<file path="config.mk">
export PLATFORM = asap7
export DESIGN_NAME = cic_ctrl
export DESIGN_NICKNAME = d
export VERILOG_FILES = /design/src/rtl/cic_pkg.sv /design/src/rtl/cic_strobe_wd.sv /design/src/rtl/cic_ctrl.sv
export SDC_FILE = /design/constraint.sdc
export NUM_CORES = 1
export LEC_CHECK = 0
export CAP_MARGIN = 5
export CORE_MARGIN = 2.5
export CORE_UTILIZATION = 40
export CORNER = TC
export CTS_CLUSTER_DIAMETER = 30
export DETAILED_ROUTE_END_ITERATION = 16
export DONT_BUFFER_PORTS = 1
export REMOVE_ABC_BUFFERS = 1
export SYNTH_ARGS = -nofsm -noshare
export SYNTH_HDL_FRONTEND = slang
export SYNTH_SLANG_ARGS = --single-unit
export TNS_END_PERCENT = 1
</file>
<file path="constraint.sdc">
# times in ps, capacitances in fF
create_clock -name clk -period 540 [get_ports clk]
set_input_delay 81 -clock clk [delete_from_list [all_inputs] [get_ports clk]]
set_output_delay 81 -clock clk [all_outputs]
set_load 5 [all_outputs]
</file>
<file path="src/rtl/cic_pkg.sv">
// Shared definitions for the CIC run-time controller: FSM encoding, ratio limits
// and the ratio range check.
package cic_pkg;

  localparam int unsigned MIN_RATIO     = 2;
  localparam int unsigned MAX_RATIO     = 1024;
  localparam int unsigned DEFAULT_RATIO = 64;

  typedef enum logic [1:0] {
    ST_IDLE   = 2'd0,
    ST_RESET  = 2'd1,
    ST_SETTLE = 2'd2,
    ST_RUN    = 2'd3
  } cic_state_e;

  function automatic logic ratio_legal(input logic [31:0] r,
                                       input logic [31:0] lo,
                                       input logic [31:0] hi);
    return (r >= lo) && (r <= hi);
  endfunction

endpackage

</file>
<file path="src/rtl/cic_strobe_wd.sv">
// Rising-edge detector on the CIC decimated clock plus a saturating watchdog
// that flags 2*ratio consecutive cycles without a strobe.
module cic_strobe_wd #(
  parameter int RATIO_W = 16
) (
  input  logic               clk,
  input  logic               rst_n,
  input  logic               cic_dclk,
  input  logic               active,
  input  logic               clr,
  input  logic [RATIO_W-1:0] ratio,
  output logic               strb,
  output logic               timeout
);

  localparam logic [RATIO_W+1:0] ONE = (RATIO_W+2)'(1);

  logic               dclk_q;
  logic [RATIO_W+1:0] cnt_q, cnt_d;
  logic [RATIO_W+1:0] lim_m1;

  assign strb   = cic_dclk & ~dclk_q;
  // cnt_q holds the number of strobe-free cycles already completed, so the
  // current cycle is the 2*ratio-th one when cnt_q reaches 2*ratio-1.
  assign lim_m1 = {1'b0, ratio, 1'b0} - ONE;

  always_comb begin
    cnt_d = cnt_q;
    if (clr || strb || !active) begin
      cnt_d = '0;
    end else if (cnt_q != '1) begin
      cnt_d = cnt_q + ONE;
    end
  end

  assign timeout = active & ~strb & ~clr & (cnt_q >= lim_m1);

  always_ff @(posedge clk or negedge rst_n) begin
    if (!rst_n) begin
      dclk_q <= 1'b0;
      cnt_q  <= '0;
    end else begin
      dclk_q <= cic_dclk;
      cnt_q  <= cnt_d;
    end
  end

endmodule

</file>
<file path="src/rtl/cic_ctrl.sv">
// Run-time controller for the CIC decimator: ratio configuration, CIC reset
// sequencing, settling-sample discard, sample forwarding and stall recovery.
module cic_ctrl #(
  parameter int          DATA_W        = 31,
  parameter int          RATIO_W       = 16,
  parameter int unsigned MIN_RATIO     = cic_pkg::MIN_RATIO,
  parameter int unsigned MAX_RATIO     = cic_pkg::MAX_RATIO,
  parameter int unsigned DEFAULT_RATIO = cic_pkg::DEFAULT_RATIO,
  parameter int          ORDER         = 5,
  parameter int          RST_CYCLES    = 4
) (
  input  logic               clk,
  input  logic               rst_n,
  input  logic               enable,
  input  logic               cfg_valid,
  input  logic [RATIO_W-1:0] cfg_ratio,
  output logic               cfg_ready,
  output logic               cfg_err,
  output logic               cic_rst,
  output logic [RATIO_W-1:0] cic_ratio,
  input  logic [DATA_W-1:0]  cic_dout,
  input  logic               cic_dclk,
  output logic               out_valid,
  output logic [DATA_W-1:0]  out_data,
  output logic               busy,
  output logic               stall
);
  import cic_pkg::*;

  localparam int RST_W = $clog2(RST_CYCLES + 1);
  localparam int SET_W = $clog2(ORDER + 1);
  localparam logic [RST_W-1:0] RST_LOAD = RST_W'(RST_CYCLES - 1);
  localparam logic [SET_W-1:0] SET_LAST = SET_W'(ORDER - 1);

  cic_state_e         state_q, state_d, prev_q;
  logic [RST_W-1:0]   rst_cnt_q, rst_cnt_d;
  logic [SET_W-1:0]   set_cnt_q, set_cnt_d;
  logic [RATIO_W-1:0] ratio_q, ratio_d;
  logic               stall_q, stall_d;
  logic               err_q, err_d;
  logic               ovld_q, ovld_d;
  logic [DATA_W-1:0]  odata_q, odata_d;
  logic               xfer, legal, strb, timeout, wd_active, wd_clr;

  assign cfg_ready = (state_q != ST_RESET);
  assign xfer      = cfg_valid & cfg_ready;
  assign legal     = xfer & ratio_legal(32'(cfg_ratio), MIN_RATIO, MAX_RATIO);
  assign wd_active = (state_q == ST_SETTLE) || (state_q == ST_RUN);
  // Registered entry flag keeps the watchdog clear off the next-state path.
  assign wd_clr    = (state_q != prev_q);

  cic_strobe_wd #(.RATIO_W(RATIO_W)) u_strobe_wd (
    .clk      (clk),
    .rst_n    (rst_n),
    .cic_dclk (cic_dclk),
    .active   (wd_active),
    .clr      (wd_clr),
    .ratio    (ratio_q),
    .strb     (strb),
    .timeout  (timeout)
  );

  always_comb begin
    state_d   = state_q;
    rst_cnt_d = rst_cnt_q;
    set_cnt_d = set_cnt_q;
    ratio_d   = legal ? cfg_ratio : ratio_q;
    stall_d   = timeout | (stall_q & ~legal);
    err_d     = xfer & ~legal;
    ovld_d    = 1'b0;
    odata_d   = odata_q;
    case (state_q)
      ST_IDLE: begin
        if (enable) begin
          state_d   = ST_RESET;
          rst_cnt_d = RST_LOAD;
        end
      end
      ST_RESET: begin
        if (!enable) begin
          state_d = ST_IDLE;
        end else if (rst_cnt_q == '0) begin
          state_d   = ST_SETTLE;
          set_cnt_d = '0;
        end else begin
          rst_cnt_d = rst_cnt_q - RST_W'(1);
        end
      end
      ST_SETTLE, ST_RUN: begin
        // Disable beats restart, and restart beats any strobe in the same cycle.
        if (!enable) begin
          state_d = ST_IDLE;
        end else if (legal || timeout) begin
          state_d   = ST_RESET;
          rst_cnt_d = RST_LOAD;
        end else if (strb) begin
          if (state_q == ST_RUN) begin
            ovld_d  = 1'b1;
            odata_d = cic_dout;
          end else if (set_cnt_q == SET_LAST) begin
            state_d = ST_RUN;
          end else begin
            set_cnt_d = set_cnt_q + SET_W'(1);
          end
        end
      end
      default: state_d = ST_IDLE;
    endcase
  end

  always_ff @(posedge clk or negedge rst_n) begin
    if (!rst_n) begin
      state_q   <= ST_IDLE;
      prev_q    <= ST_IDLE;
      rst_cnt_q <= '0;
      set_cnt_q <= '0;
      ratio_q   <= RATIO_W'(DEFAULT_RATIO);
      stall_q   <= 1'b0;
      err_q     <= 1'b0;
      ovld_q    <= 1'b0;
      odata_q   <= '0;
    end else begin
      state_q   <= state_d;
      prev_q    <= state_q;
      rst_cnt_q <= rst_cnt_d;
      set_cnt_q <= set_cnt_d;
      ratio_q   <= ratio_d;
      stall_q   <= stall_d;
      err_q     <= err_d;
      ovld_q    <= ovld_d;
      odata_q   <= odata_d;
    end
  end

  assign cic_rst   = (state_q == ST_IDLE) || (state_q == ST_RESET);
  assign busy      = (state_q == ST_RESET) || (state_q == ST_SETTLE);
  assign cic_ratio = ratio_q;
  assign cfg_err   = err_q;
  assign out_valid = ovld_q;
  assign out_data  = odata_q;
  assign stall     = stall_q;

endmodule

</file>
==> Yosys cells after proc, flatten, opt, wreduce, memory -nomap -nowiden <==
Cells that the tools add are included.
{ "word_totals": {"output_inout_bits": 53, "ff_bits": 79, "word_cells": 100, "in_bits": 52} }
{ "classes": {"bitwise_logic": 14, "addsub": 4, "n_reduce_logical": 17, "muxes": 30, "eq_ne": 21, "n_lt_le_gt_ge": 3} }
{ "op_table": {"columns": ["op", "count"], "rows": [
  ["18-bit two-way mux", 2],
  ["3-bit two-way mux", 12],
  ["18-bit by 1-bit adder with 18-bit output, second input constant", 1],
  ["18-bit greater-or-equal comparator", 1],
  ["18-bit != test, second input constant", 1],
  ["2-bit != test, second input constant", 9],
  ["17-bit by 1-bit subtractor with 18-bit output, second input constant", 1],
  ["16-bit by 2-bit greater-or-equal comparator with 1-bit output, second input constant", 1],
  ["16-bit by 11-bit less-or-equal comparator with 1-bit output, second input constant", 1],
  ["2-bit two-way mux", 8],
  ["5-bit AND reduction", 3],
  ["3-bit one-hot mux with 3 select lines", 1],
  ["1-bit AND", 8],
  ["4-bit != test, second input constant", 2],
  ["8-bit AND reduction", 1],
  ["1-bit logical OR", 6],
  ["2-bit one-hot mux with 3 select lines", 1],
  ["3-bit one-hot mux with 2 select lines", 1],
  ["1-bit two-way mux", 5],
  ["1-bit NOT", 5],
  ["2-bit equality test, second input constant", 2],
  ["2-bit by 1-bit != test with 1-bit output, second input constant", 2],
  ["4-bit by 3-bit != test with 1-bit output, second input constant", 1],
  ["2-bit nonzero test", 2],
  ["other kinds (12)", 12]
]} }

==> Logic depth before layout (Yosys ltp) <==
Gate-level depths: netlist (run 1).
{ "depth": {"depth_word": 10, "mapped_depth": 14, "depth_no_buf": 12} }

==> Cells and area by module <==
Synthesis (run 1) repeated with hierarchy kept, for this count alone.
{ "unflattened": {"cells_unflattened": 485, "area_unflattened_um2": 67.899} }
{ "modules_own_cells": {"columns": ["module", "seq_area_each_um2", "cells_each", "n_inst", "area_per_inst_um2"], "rows": [
  ["cic_ctrl", 22.745, 287, 1, 41.524],
  ["cic_strobe_wd", 7.203, 198, 1, 26.375]
]} }

==> Least setup slack after synthesis (run 1) <==
Ideal clock, no wire load.
{ "synth_path": {"kind": "reg-to-reg", "from": "register ratio_q[3] (netlist: cic_ratio[3])", "to": "register odata_q[10] (netlist: out_data[10])", "required_ps": 521.1, "path_slack_ps": 69.5, "path_stages_with_launch": 15, "setup_time_ps": 18.9, "n_path_buf": 2, "arrival_ps": 451.6, "path_cell_list": "DFFASRHQNx1 BUFx6f AND5x2 AND4x2 XNOR2x1 OA22x2 OA31x2 AO21x1 OA211x2 NAND2x2 OR4x2 INVx3 BUFx6f AND2x2 AO21x2"} }
{ "synth_between": {"elab_chain_cells": 6} }
{ "synth_rtl": {"columns": ["item", "line", "source"], "rows": [
  ["start: declaration", "cic_ctrl.sv:38", "logic [RATIO_W-1:0] ratio_q, ratio_d;"],
  ["start signal: assignment", "cic_ctrl.sv:117", "ratio_q <= RATIO_W'(DEFAULT_RATIO);"],
  ["start signal: assignment", "cic_ctrl.sv:127", "ratio_q <= ratio_d;"],
  ["17-bit by 1-bit subtractor with 18-bit output", "cic_strobe_wd.sv:25", "assign lim_m1 = {1'b0, ratio, 1'b0} - ONE;"],
  ["18-bit greater-or-equal comparator", "cic_strobe_wd.sv:36", "assign timeout = active & ~strb & ~clr & (cnt_q >= lim_m1);"],
  ["1-bit AND", "cic_strobe_wd.sv:36", null],
  ["1-bit logical OR", "cic_ctrl.sv:93", "end else if (legal || timeout) begin"],
  ["1-bit NOT (no line)", null, null],
  ["5-bit AND reduction (no line)", null, null],
  ["end signal: assignment", "cic_ctrl.sv:131", "odata_q <= odata_d;"],
  ["end: declaration", "cic_ctrl.sv:42", "logic [DATA_W-1:0] odata_q, odata_d;"]
]} }
No other way between the ends.
A chain may end at the register's enable or synchronous reset.

==> Worst setup path in the final report (run 1) <==
{ "layout_path": {"from": "register ratio_q[1] (netlist: cic_ratio[1])", "to": "register odata_q[6] (netlist: out_data[6])"} }
Same word-level chain as after synthesis.

==> results.cfg, run 1 <==
[outcome]
outcome = completed

[sta]
hold_viol_final = 0
fin_hold_ws_ps = 10.5
finalSetupViolations = 0
rsz0062_at_grt = false
max_freq_mhz = 1940
slew_violations = 0
period_share = 0.954
finalCriticalPeriod_ps = 515
clock_skew_ps = 5.04
slew_headroom = 0.615
tightest_slew_ps = 123
setup_tns_ps = 0

[route]
firstDrtPassIters = 4
vias_per_cell = 6.91
antenna_left = 0
wl_m4_um = 229
wl_m3_um = 665
wl_um = 1480
wl_per_cell_um = 2.27
drt_iter0_drc = 130
drc = 0
wl_m2_um = 478
dr_total_vias = 4515

[placed_design]
gp_congestion = 0.560
placed_cell_area_sq_um = 71.8
port_buffers = 0
hpwl_um = 1160

[logic_synthesis]
synth_common_cells = DFFASRHQNx1 (79), INVx1 (74), AND2x2 (64), AO21x1 (32), AO21x2 (29)
yosysTopAreaCellShare = 0.449
postSynthCellCount = 474
netlist_area_sq_um = 66.6
synth_flop_cell = DFFASRHQNx1
yosysMostFrequentCell = DFFASRHQNx1
syn_area_per_cell_sq_um = 0.141
yosys_register_bits = 79
yosysWarnings = 1
ys_seq_area_frac = 0.449
ys_async_sr_fraction = 1.00
synthTopCellsByArea = DFFASRHQNx1 (45%), AND2x2 (8.4%), XNOR2x2 (5.3%), INVx1 (4.9%), AO21x2 (4.4%)
synth_area_leader_cell = DFFASRHQNx1
synth_cell_type_count = 43

[global_routing]
grt_pass1_vias = 4232
gr-total-overflow = 0
grt_max_degree = 80
grt_use_total = 0.0558
grt_pass1_wl_um = 2240

[setup_path]
worstSetupPathType = register to register
crit_arrival_ps = 562
cpMaxStageDelayCell = DFFASRHQNx1
timing.rr.end = out_data[6]$_DFFE_PN0P_
worst_path_largest_cell_delay_ps = 83
r2r-start = cic_ratio[1]$_DFFE_PN0P_
worstSetupStartpointType = register
r2r_cells = 12
cp.required_ps = 587
cp-end-kind = register
crit_path_max_fanout = 32
cp_cell_sequence = AND5x2 > AND4x2 > XNOR2x1 > OA22x2 > OA31x2 > AO21x1 > OA211x2 > NAND2x2 > OR4x2 > INVx3 > AND2x2 > AO21x2
ff2ff_setup_slack_ps = 25

[clock_tree]
path_clk_slew_ps = 27
clock_latency_ps = 66
clockBufferDepth = 2
cts.sinks = 79
cts-buffers-inserted = 9
hold_buffers = 2
postCtsSetupBuffers = 0
cts_tree = done
cts-root-buf = BUFx4
h-tree-depth = 3

[floorplanning]
io_pins = 105
die_h_um = 17.9
placeableCoreArea_sq_um = 163
dieArea_sq_um = 321
num_rows = 47
initial_utilization = 0.409
dieWidth_um = 17.9

[final_layout]
utilization = 0.452
final_layout_size_suffix_gt1_frac = 0.331
antennaDiodeCount = 0
nets = 607
fillers = 817
synthToLayoutAreaGrowth_pct = 10.6
regArea_sq_um = 29.9
multi_input_area_sq_um = 31.4
stdcell_area_sq_um = 73.7

[power_and_ir_drop]
pwr_density_cell_mw_per_mm2 = 4260
power.leakage_nw = 57.1
ir_worst_vdd_uv = 1170

[min_path]
hold_class = input port to register
holdCritStartpoint = enable
holdPathEnd = state_q[0]$_DFFE_PN0P_
whs_path_depth = 1

[flow_run]
drv_cap = 0
cells in the final DEF (no fill, tap or decap), drive strengths merged, types with 11 or more instances in the layout:
cell	netlist	routed
NAND2	15	15
TIEHI	1	79
NOR2	14	14
AND3	21	21
BUF	20	23
OA21	12	12
OR3	13	13
AND2	64	64
AO21	61	61
INV	75	79
XNOR2	23	23
OR4	11	11
DFFASRHQN	79	79
metal layers:
metal | global-route usage | vias to the layer above | share of wire
M6 | 0 | 0 | 0
M5 | 0.0291 | 2 | 0.072
M2 | 0.100 | 2507 | 0.32
M7 | 0 | - | 0
M3 | 0.103 | 287 | 0.45
M1 | - | 1636 | -
M4 | 0.0443 | 83 | 0.15
how the worst max path moves through the flow:
stage                                         from                        to  slack, ps  cells after the start
after global routing      cic_ratio[1]$_DFFE_PN0P_  out_data[17]$_DFFE_PN0P_         13                     12
after global placement    cic_ratio[1]$_DFFE_PN0P_  out_data[16]$_DFFE_PN0P_         46                     12
final                     cic_ratio[1]$_DFFE_PN0P_   out_data[6]$_DFFE_PN0P_         25                     12
after floorplan           cic_ratio[3]$_DFFE_PN0P_   out_data[0]$_DFFE_PN0P_          8                     12
after CTS                 cic_ratio[1]$_DFFE_PN0P_  out_data[17]$_DFFE_PN0P_         33                     12
after detailed placement  cic_ratio[1]$_DFFE_PN0P_   out_data[5]$_DFFE_PN0P_         38                     12
registers in the layout, summed over array words and instances (netlist names):
name,count
cfg_err,1
cic_ratio,16
out_data,31
out_valid,1
prev_q,2
rst_cnt_q,3
set_cnt_q,3
stall,1
state_q,2
u_strobe_wd.cnt_q,18
u_strobe_wd.dclk_q,1
cells by family after synthesis:
| family | after synthesis | synth area share |
|---|---|---|
| other cells | 1 | 0.000656 |
| flops | 79 | 0.449 |
| buf+inv | 95 | 0.0779 |
| simple gates | 161 | 0.225 |
| fa+ha+maj | 2 | 0.00394 |
| xor+xnor | 30 | 0.0724 |
| compound gates | 106 | 0.170 |
where the power goes:
part | internal, mW | switching [mW] | total [mW]
registers | 0.113 | 0.00881 | 0.122
clock network | 0.0490 | 0.0626 | 0.112
logic | 0.0347 | 0.0450 | 0.0797
total | 0.197 | 0.116 | 0.314
layout make-up:
class,instances,area share
multi-input cells,299,0.427
flip-flops and latches,79,0.406
tie cells,79,0.0469
inverters,75,0.0449
well taps,94,0.0372
clock buffers,11,0.0180
repair buffers,12,0.0152
clock inverters,4,0.00455
per-stage QoR:
| stage | worst slack [ps] | power (mW) | instances |
|---|---|---|---|
| final | 24.8 | 0.314 | 653 |
| after floorplan | 7.92 | 0.193 | 532 |
| after CTS | 32.7 | 0.316 | 653 |
| after detailed placement | 38.0 | 0.202 | 636 |
| after global routing | 12.7 | 0.325 | 653 |
| after global placement | 45.8 | 0.201 | 636 |
critical path: cells and delay by family (launching register included):
kind                   cells  cell delay [ps]
AO/OA/AOI/OAI              5              130
XOR/XNOR                   1               29
buffers and inverters      1               34
flip-flops                 1               83
AND/OR/NAND/NOR            5              208
Power figures use the tool's default switching activity.
==> run 2, diff against run 1 <==
--- a/config.mk
+++ b/config.mk
@@ -13,6 +13,7 @@
 export DETAILED_ROUTE_END_ITERATION = 16
 export DONT_BUFFER_PORTS = 1
 export REMOVE_ABC_BUFFERS = 1
+export SETUP_SLACK_MARGIN = 30.0
 export SYNTH_ARGS = -nofsm -noshare
 export SYNTH_HDL_FRONTEND = slang
 export SYNTH_SLANG_ARGS = --single-unit
==> results.cfg, run 2 (synthesized netlist as in run 1, its figures left out) <==
[final_layout]
stdcell_area_sq_um = 74.0
antennaDiodeCount = 0
fillers = 822
final_layout_size_suffix_gt1_frac = 0.335
largest_reg_flops = 31
nets = 610
regArea_sq_um = 29.9
final_cell_mix = DFFASRHQNx1 (79), TIEHIx1 (79), INVx1 (74)
multi_input_area_sq_um = 31.4
synthToLayoutAreaGrowth_pct = 11.0
final_cell_count_no_fill = 656

[setup_path]
crit_path_max_fanout = 32
worst_path_largest_cell_delay_ps = 74
crit_arrival_ps = 545
cpMaxStageDelayCell = DFFASRHQNx1
worstSetupPathType = register to register
worstSetupStartpointType = register
cp_cell_sequence = AND5x2 > AND4x2 > XNOR2x1 > OA22x2 > OA31x2 > AO21x1 > OA211x2 > NAND2x2 > OR4x2 > INVx4 > AND2x2 > AO21x2
cp.required_ps = 587
cp-end-kind = register

[floorplanning]
initial_utilization = 0.409
num_rows = 47
placeableCoreArea_sq_um = 163
io_pins = 105
die_h_um = 17.9
dieWidth_um = 17.9
dieArea_sq_um = 321

[sta]
finalSetupViolations = 0
clock_skew_ps = 5.14
tightest_slew_ps = 121
finalCriticalPeriod_ps = 498
rsz0062_at_grt = false
setup_tns_ps = 0
period_share = 0.922
hold_viol_final = 0
slew_headroom = 0.623
max_freq_mhz = 2010
slew_violations = 0

[placed_design]
gp_congestion = 0.560
place_inst = 636
hpwl_um = 1160
placed_cell_area_sq_um = 71.8
port_buffers = 0

[power_and_ir_drop]
internal-power_uw = 198
combPwrFrac = 0.257
power_switching_uw = 117
ir_worst_vdd_uv = 1180
pwr-share-seq = 0.387
power.leakage_nw = 57.7
pwr-share-clk = 0.356
pwr_density_cell_mw_per_mm2 = 4260
power_uw = 315
switching_share = 0.372

[min_path]
hold_class = input port to register

[global_routing]
grt_use_total = 0.0558
grt_pass1_wl_um = 2240
grt_pass1_vias = 4232
gr-total-overflow = 0
grt_max_degree = 80

[clock_tree]
h-tree-depth = 3
clock_latency_ps = 66
cts.sinks = 79
cts_tree = done
cts-buffers-inserted = 9
clockBufferDepth = 2
path_clk_slew_ps = 27
cts-root-buf = BUFx4

[flow_run]
drv_cap = 0

[route]
wl_per_cell_um = 2.26
firstDrtPassIters = 4
wl_m3_um = 665
vias_per_cell = 6.83
dr_total_vias = 4483
wl_m4_um = 222
antenna_left = 0
wl_m2_um = 486
drt_iter0_drc = 100
drc = 0
wl_um = 1480

[outcome]
outcome = completed
## run 2: cell count changes in the layout (fill, tap and decap cells not counted), sizes merged
cell and change:
BUF +3
## run 2: path summary, 6_finish.rpt
check / start / to / slack [ps] / cells after the start
setup / recovery: cic_ratio[2]$_DFFE_PN0P_ / out_data[6]$_DFFE_PN0P_ / 42 / 12
hold / removal: enable / state_q[0]$_DFFE_PN0P_ / 10 / 1
setup reg to reg: cic_ratio[2]$_DFFE_PN0P_ / out_data[6]$_DFFE_PN0P_ / 42 / 12
hold reg to reg: stall$_DFF_PN0_ / stall$_DFF_PN0_ / 58 / 1
max in group asynchronous: rst_n / cic_ratio[6]$_DFFE_PN1P_ / 450 / 1
min in group asynchronous: rst_n / u_strobe_wd.cnt_q[11]$_DFFE_PN0P_ / 23 / 1
## run 2: metal layers
metal | vias up | part of all wire | track usage
M6 | 0 | 0 | 0
M2 | 2467 | 0.33 | 0.100
M4 | 87 | 0.15 | 0.0443
M1 | 1642 | - | -
M3 | 285 | 0.45 | 0.103
M7 | - | 0 | 0
M5 | 2 | 0.073 | 0.0291
## run 2: critical path, delay by kind of cell (launching register included)
family          cells  cell delay (ps)
compound gates      5              130
xor+xnor            1               29
buf+inv             1               28
flops               1               74
simple gates        5              206
## run 2: layout make-up
class / count / share of cell area
Clock inverter: 4 / 0.00453
Tap cell: 94 / 0.0371
Multi-Input combinational cell: 299 / 0.425
Inverter: 75 / 0.0449
Sequential cell: 79 / 0.405
Tie cell: 79 / 0.0467
Clock buffer: 11 / 0.0179
Timing Repair Buffer: 15 / 0.0187
## run 2: power groups by stage
stage | Clock (mW) | Combinational (mW) | Sequential (mW)
floorplan | 0 | 0.0679 | 0.125
global placement | 0 | 0.0756 | 0.125
detailed placement | 0 | 0.0762 | 0.126
CTS | 0.114 | 0.0802 | 0.122
global route | 0.119 | 0.0848 | 0.123
finish | 0.112 | 0.0808 | 0.122
## run 2: metrics by stage
| stage | hold WS [ps] | setup slack (ps) | util |
|---|---|---|---|
| 2_1_floorplan | 54.3 | 7.92 | - |
| 3_3_place_gp | 57.9 | 45.8 | 0.440 |
| 3_5_place_dp | 58.3 | 38.0 | 0.440 |
| 4_1_cts | 7.90 | 32.7 | 0.452 |
| 5_1_grt | 5.30 | 31.6 | 0.454 |
| 6_report | 10.0 | 41.9 | 0.454 |
## run 2: timing repair
item / 4_1_cts / 5_1_grt
setup buffers: 0 / 3
hold buffers: 2 / 0
endpoints found under the setup margin: 0 / 31
hold endpoints to repair: 80 / 0
==> run 3, diff against run 2 <==
--- a/config.mk
+++ b/config.mk
@@ -12,7 +12,6 @@
 export CTS_CLUSTER_DIAMETER = 30
 export DETAILED_ROUTE_END_ITERATION = 16
 export DONT_BUFFER_PORTS = 1
-export REMOVE_ABC_BUFFERS = 1
 export SETUP_SLACK_MARGIN = 30.0
 export SYNTH_ARGS = -nofsm -noshare
 export SYNTH_HDL_FRONTEND = slang
==> constraint.sdc (replaced) <==
# times in ps, capacitances in fF
create_clock -name clk -period 495 [get_ports clk]
set_input_delay 74.25 -clock clk [delete_from_list [all_inputs] [get_ports clk]]
set_output_delay 74.25 -clock clk [all_outputs]
set_load 5 [all_outputs]
==> results.cfg, run 3 (synthesized netlist as in run 1, its figures left out) <==
[outcome]
outcome = completed

[sta]
finalCriticalPeriod_ps = 471
period_share = 0.952
finalSetupViolations = 0
fin_hold_ws_ps = 7.14
worst_slack_ps = 23.8
hold_viol_final = 0
rsz0062_at_grt = true
clock_skew_ps = 4.86
tightest_slew_ps = 183
slew_violations = 0
slew_headroom = 0.429
max_freq_mhz = 2120
setup_tns_ps = 0

[setup_path]
path_delay_family = simple AND/OR/NAND/NOR gates
cp_cell_sequence = AND5x2 > AND4x2 > XNOR2x1 > OA22x2 > OA31x2 > AO21x1 > OA211x2 > NAND2x2 > OR4x2 > INVx4 > BUFx6f > AND2x2 > AO21x2
cp.required_ps = 543
cp-end-kind = register
critPathBufInv = 2
worstSetupPathType = register to register
worstSetupStartpointType = register
crit_path_max_fanout = 8
crit_arrival_ps = 520
worst_path_largest_cell_delay_ps = 66
cpMaxStageDelayCell = DFFASRHQNx1

[power_and_ir_drop]
pwr_density_cell_mw_per_mm2 = 4530
combPwrFrac = 0.277
switching_share = 0.387
power_uw = 346
internal-power_uw = 212
power.leakage_nw = 62.7
ir_worst_vdd_uv = 1700
pwr-share-clk = 0.345
pwr-share-seq = 0.379
power_switching_uw = 134

[clock_tree]
cts-buffers-inserted = 9
cts.sinks = 79
clock_latency_ps = 66
path_clk_slew_ps = 26
h-tree-depth = 3
cts-root-buf = BUFx4
cts_tree = done
clockBufferDepth = 2

[route]
dr_total_vias = 4602
wl_um = 1520
vias_per_cell = 6.76
wl_per_cell_um = 2.23
drt_iter0_drc = 85
antenna_left = 0
drc = 0
firstDrtPassIters = 4

[placed_design]
placed_cell_area_sq_um = 73.1
port_buffers = 0
hpwl_um = 1150
place_inst = 651
gp_congestion = 0.549
dp_slack_ps = 9.96

[final_layout]
multi_input_area_sq_um = 31.6
final_layout_size_suffix_gt1_frac = 0.365
regArea_sq_um = 29.9
stdcell_area_sq_um = 76.4
synthToLayoutAreaGrowth_pct = 14.7
final_cell_count_no_fill = 681
largest_reg_flops = 31
nets = 634
utilization = 0.469
antennaDiodeCount = 0
fillers = 871
final_cell_mix = DFFASRHQNx1 (79), TIEHIx1 (79), INVx1 (74)

[min_path]
hold_class = input port to register

[floorplanning]
die_h_um = 17.9
num_rows = 47
dieArea_sq_um = 321
placeableCoreArea_sq_um = 163
io_pins = 105
dieWidth_um = 17.9
initial_utilization = 0.409

[global_routing]
grt_max_degree = 80
gr-total-overflow = 0
grt_pass1_vias = 4448
grt_use_total = 0.0575
grt_pass1_wl_um = 2340

[flow_run]
drv_cap = 0
==> run 3: cell types whose count changed in the layout (fill, tap and decap cells not counted), sizes merged <==
cell,before,now
INV,79,82
BUF,26,48
==> run 3: metal layers <==
metal / vias to the layer above / wire [um] / track usage
M5: 0 / 122 / 0.0316
M2: 2517 / 486 / 0.104
M3: 298 / 712 / 0.113
M1: 1692 / - / -
M4: 95 / 197 / 0.0354
M7: - / 0 / 0
M6: 0 / 0 / 0
==> run 3: layout make-up <==
type | instances | area share
Tie cell | 79 | 0.0452
Timing Repair inverter | 1 | 0.00114
Clock buffer | 10 | 0.0143
Tap cell | 94 | 0.0359
Multi-Input combinational cell | 299 | 0.414
Inverter | 75 | 0.0439
Sequential cell | 79 | 0.392
Timing Repair Buffer | 38 | 0.0471
Clock inverter | 6 | 0.00706
==> run 3: worst paths after layout <==
| path | startpoint | depth (start not counted) | endpoint | slack [ps] |
|---|---|---|---|---|
| worst min-delay path | cic_dclk | 1 | u_strobe_wd.dclk_q$_DFF_PN0_ | 7 |
| worst min register to register | stall$_DFF_PN0_ | 1 | stall$_DFF_PN0_ | 59 |
| worst max-delay path | cic_ratio[0]$_DFFE_PN0P_ | 13 | out_data[3]$_DFFE_PN0P_ | 24 |
| max in group asynchronous | rst_n | 1 | cic_ratio[6]$_DFFE_PN1P_ | 411 |
| worst max register to register | cic_ratio[0]$_DFFE_PN0P_ | 13 | out_data[3]$_DFFE_PN0P_ | 24 |
| min in group asynchronous | rst_n | 1 | cic_ratio[14]$_DFFE_PN0P_ | 9 |
==> run 3: timing repair <==
action,4_1_cts,5_1_grt
setup buffers,9,0
gates cloned,1,0
hold buffers,2,2
hold endpoints to repair,80,3
setup endpoints to repair,34,34
pin swaps,4,5
==> run 3: power groups by stage <==
stage | combinational (mW) | sequential [mW] | clock (mW)
2_1_floorplan | 0.0779 | 0.134 | 0
3_3_place_gp | 0.0877 | 0.135 | 0
3_5_place_dp | 0.0887 | 0.135 | 0
4_1_cts | 0.0958 | 0.131 | 0.122
5_1_grt | 0.100 | 0.132 | 0.128
6_report | 0.0959 | 0.131 | 0.119
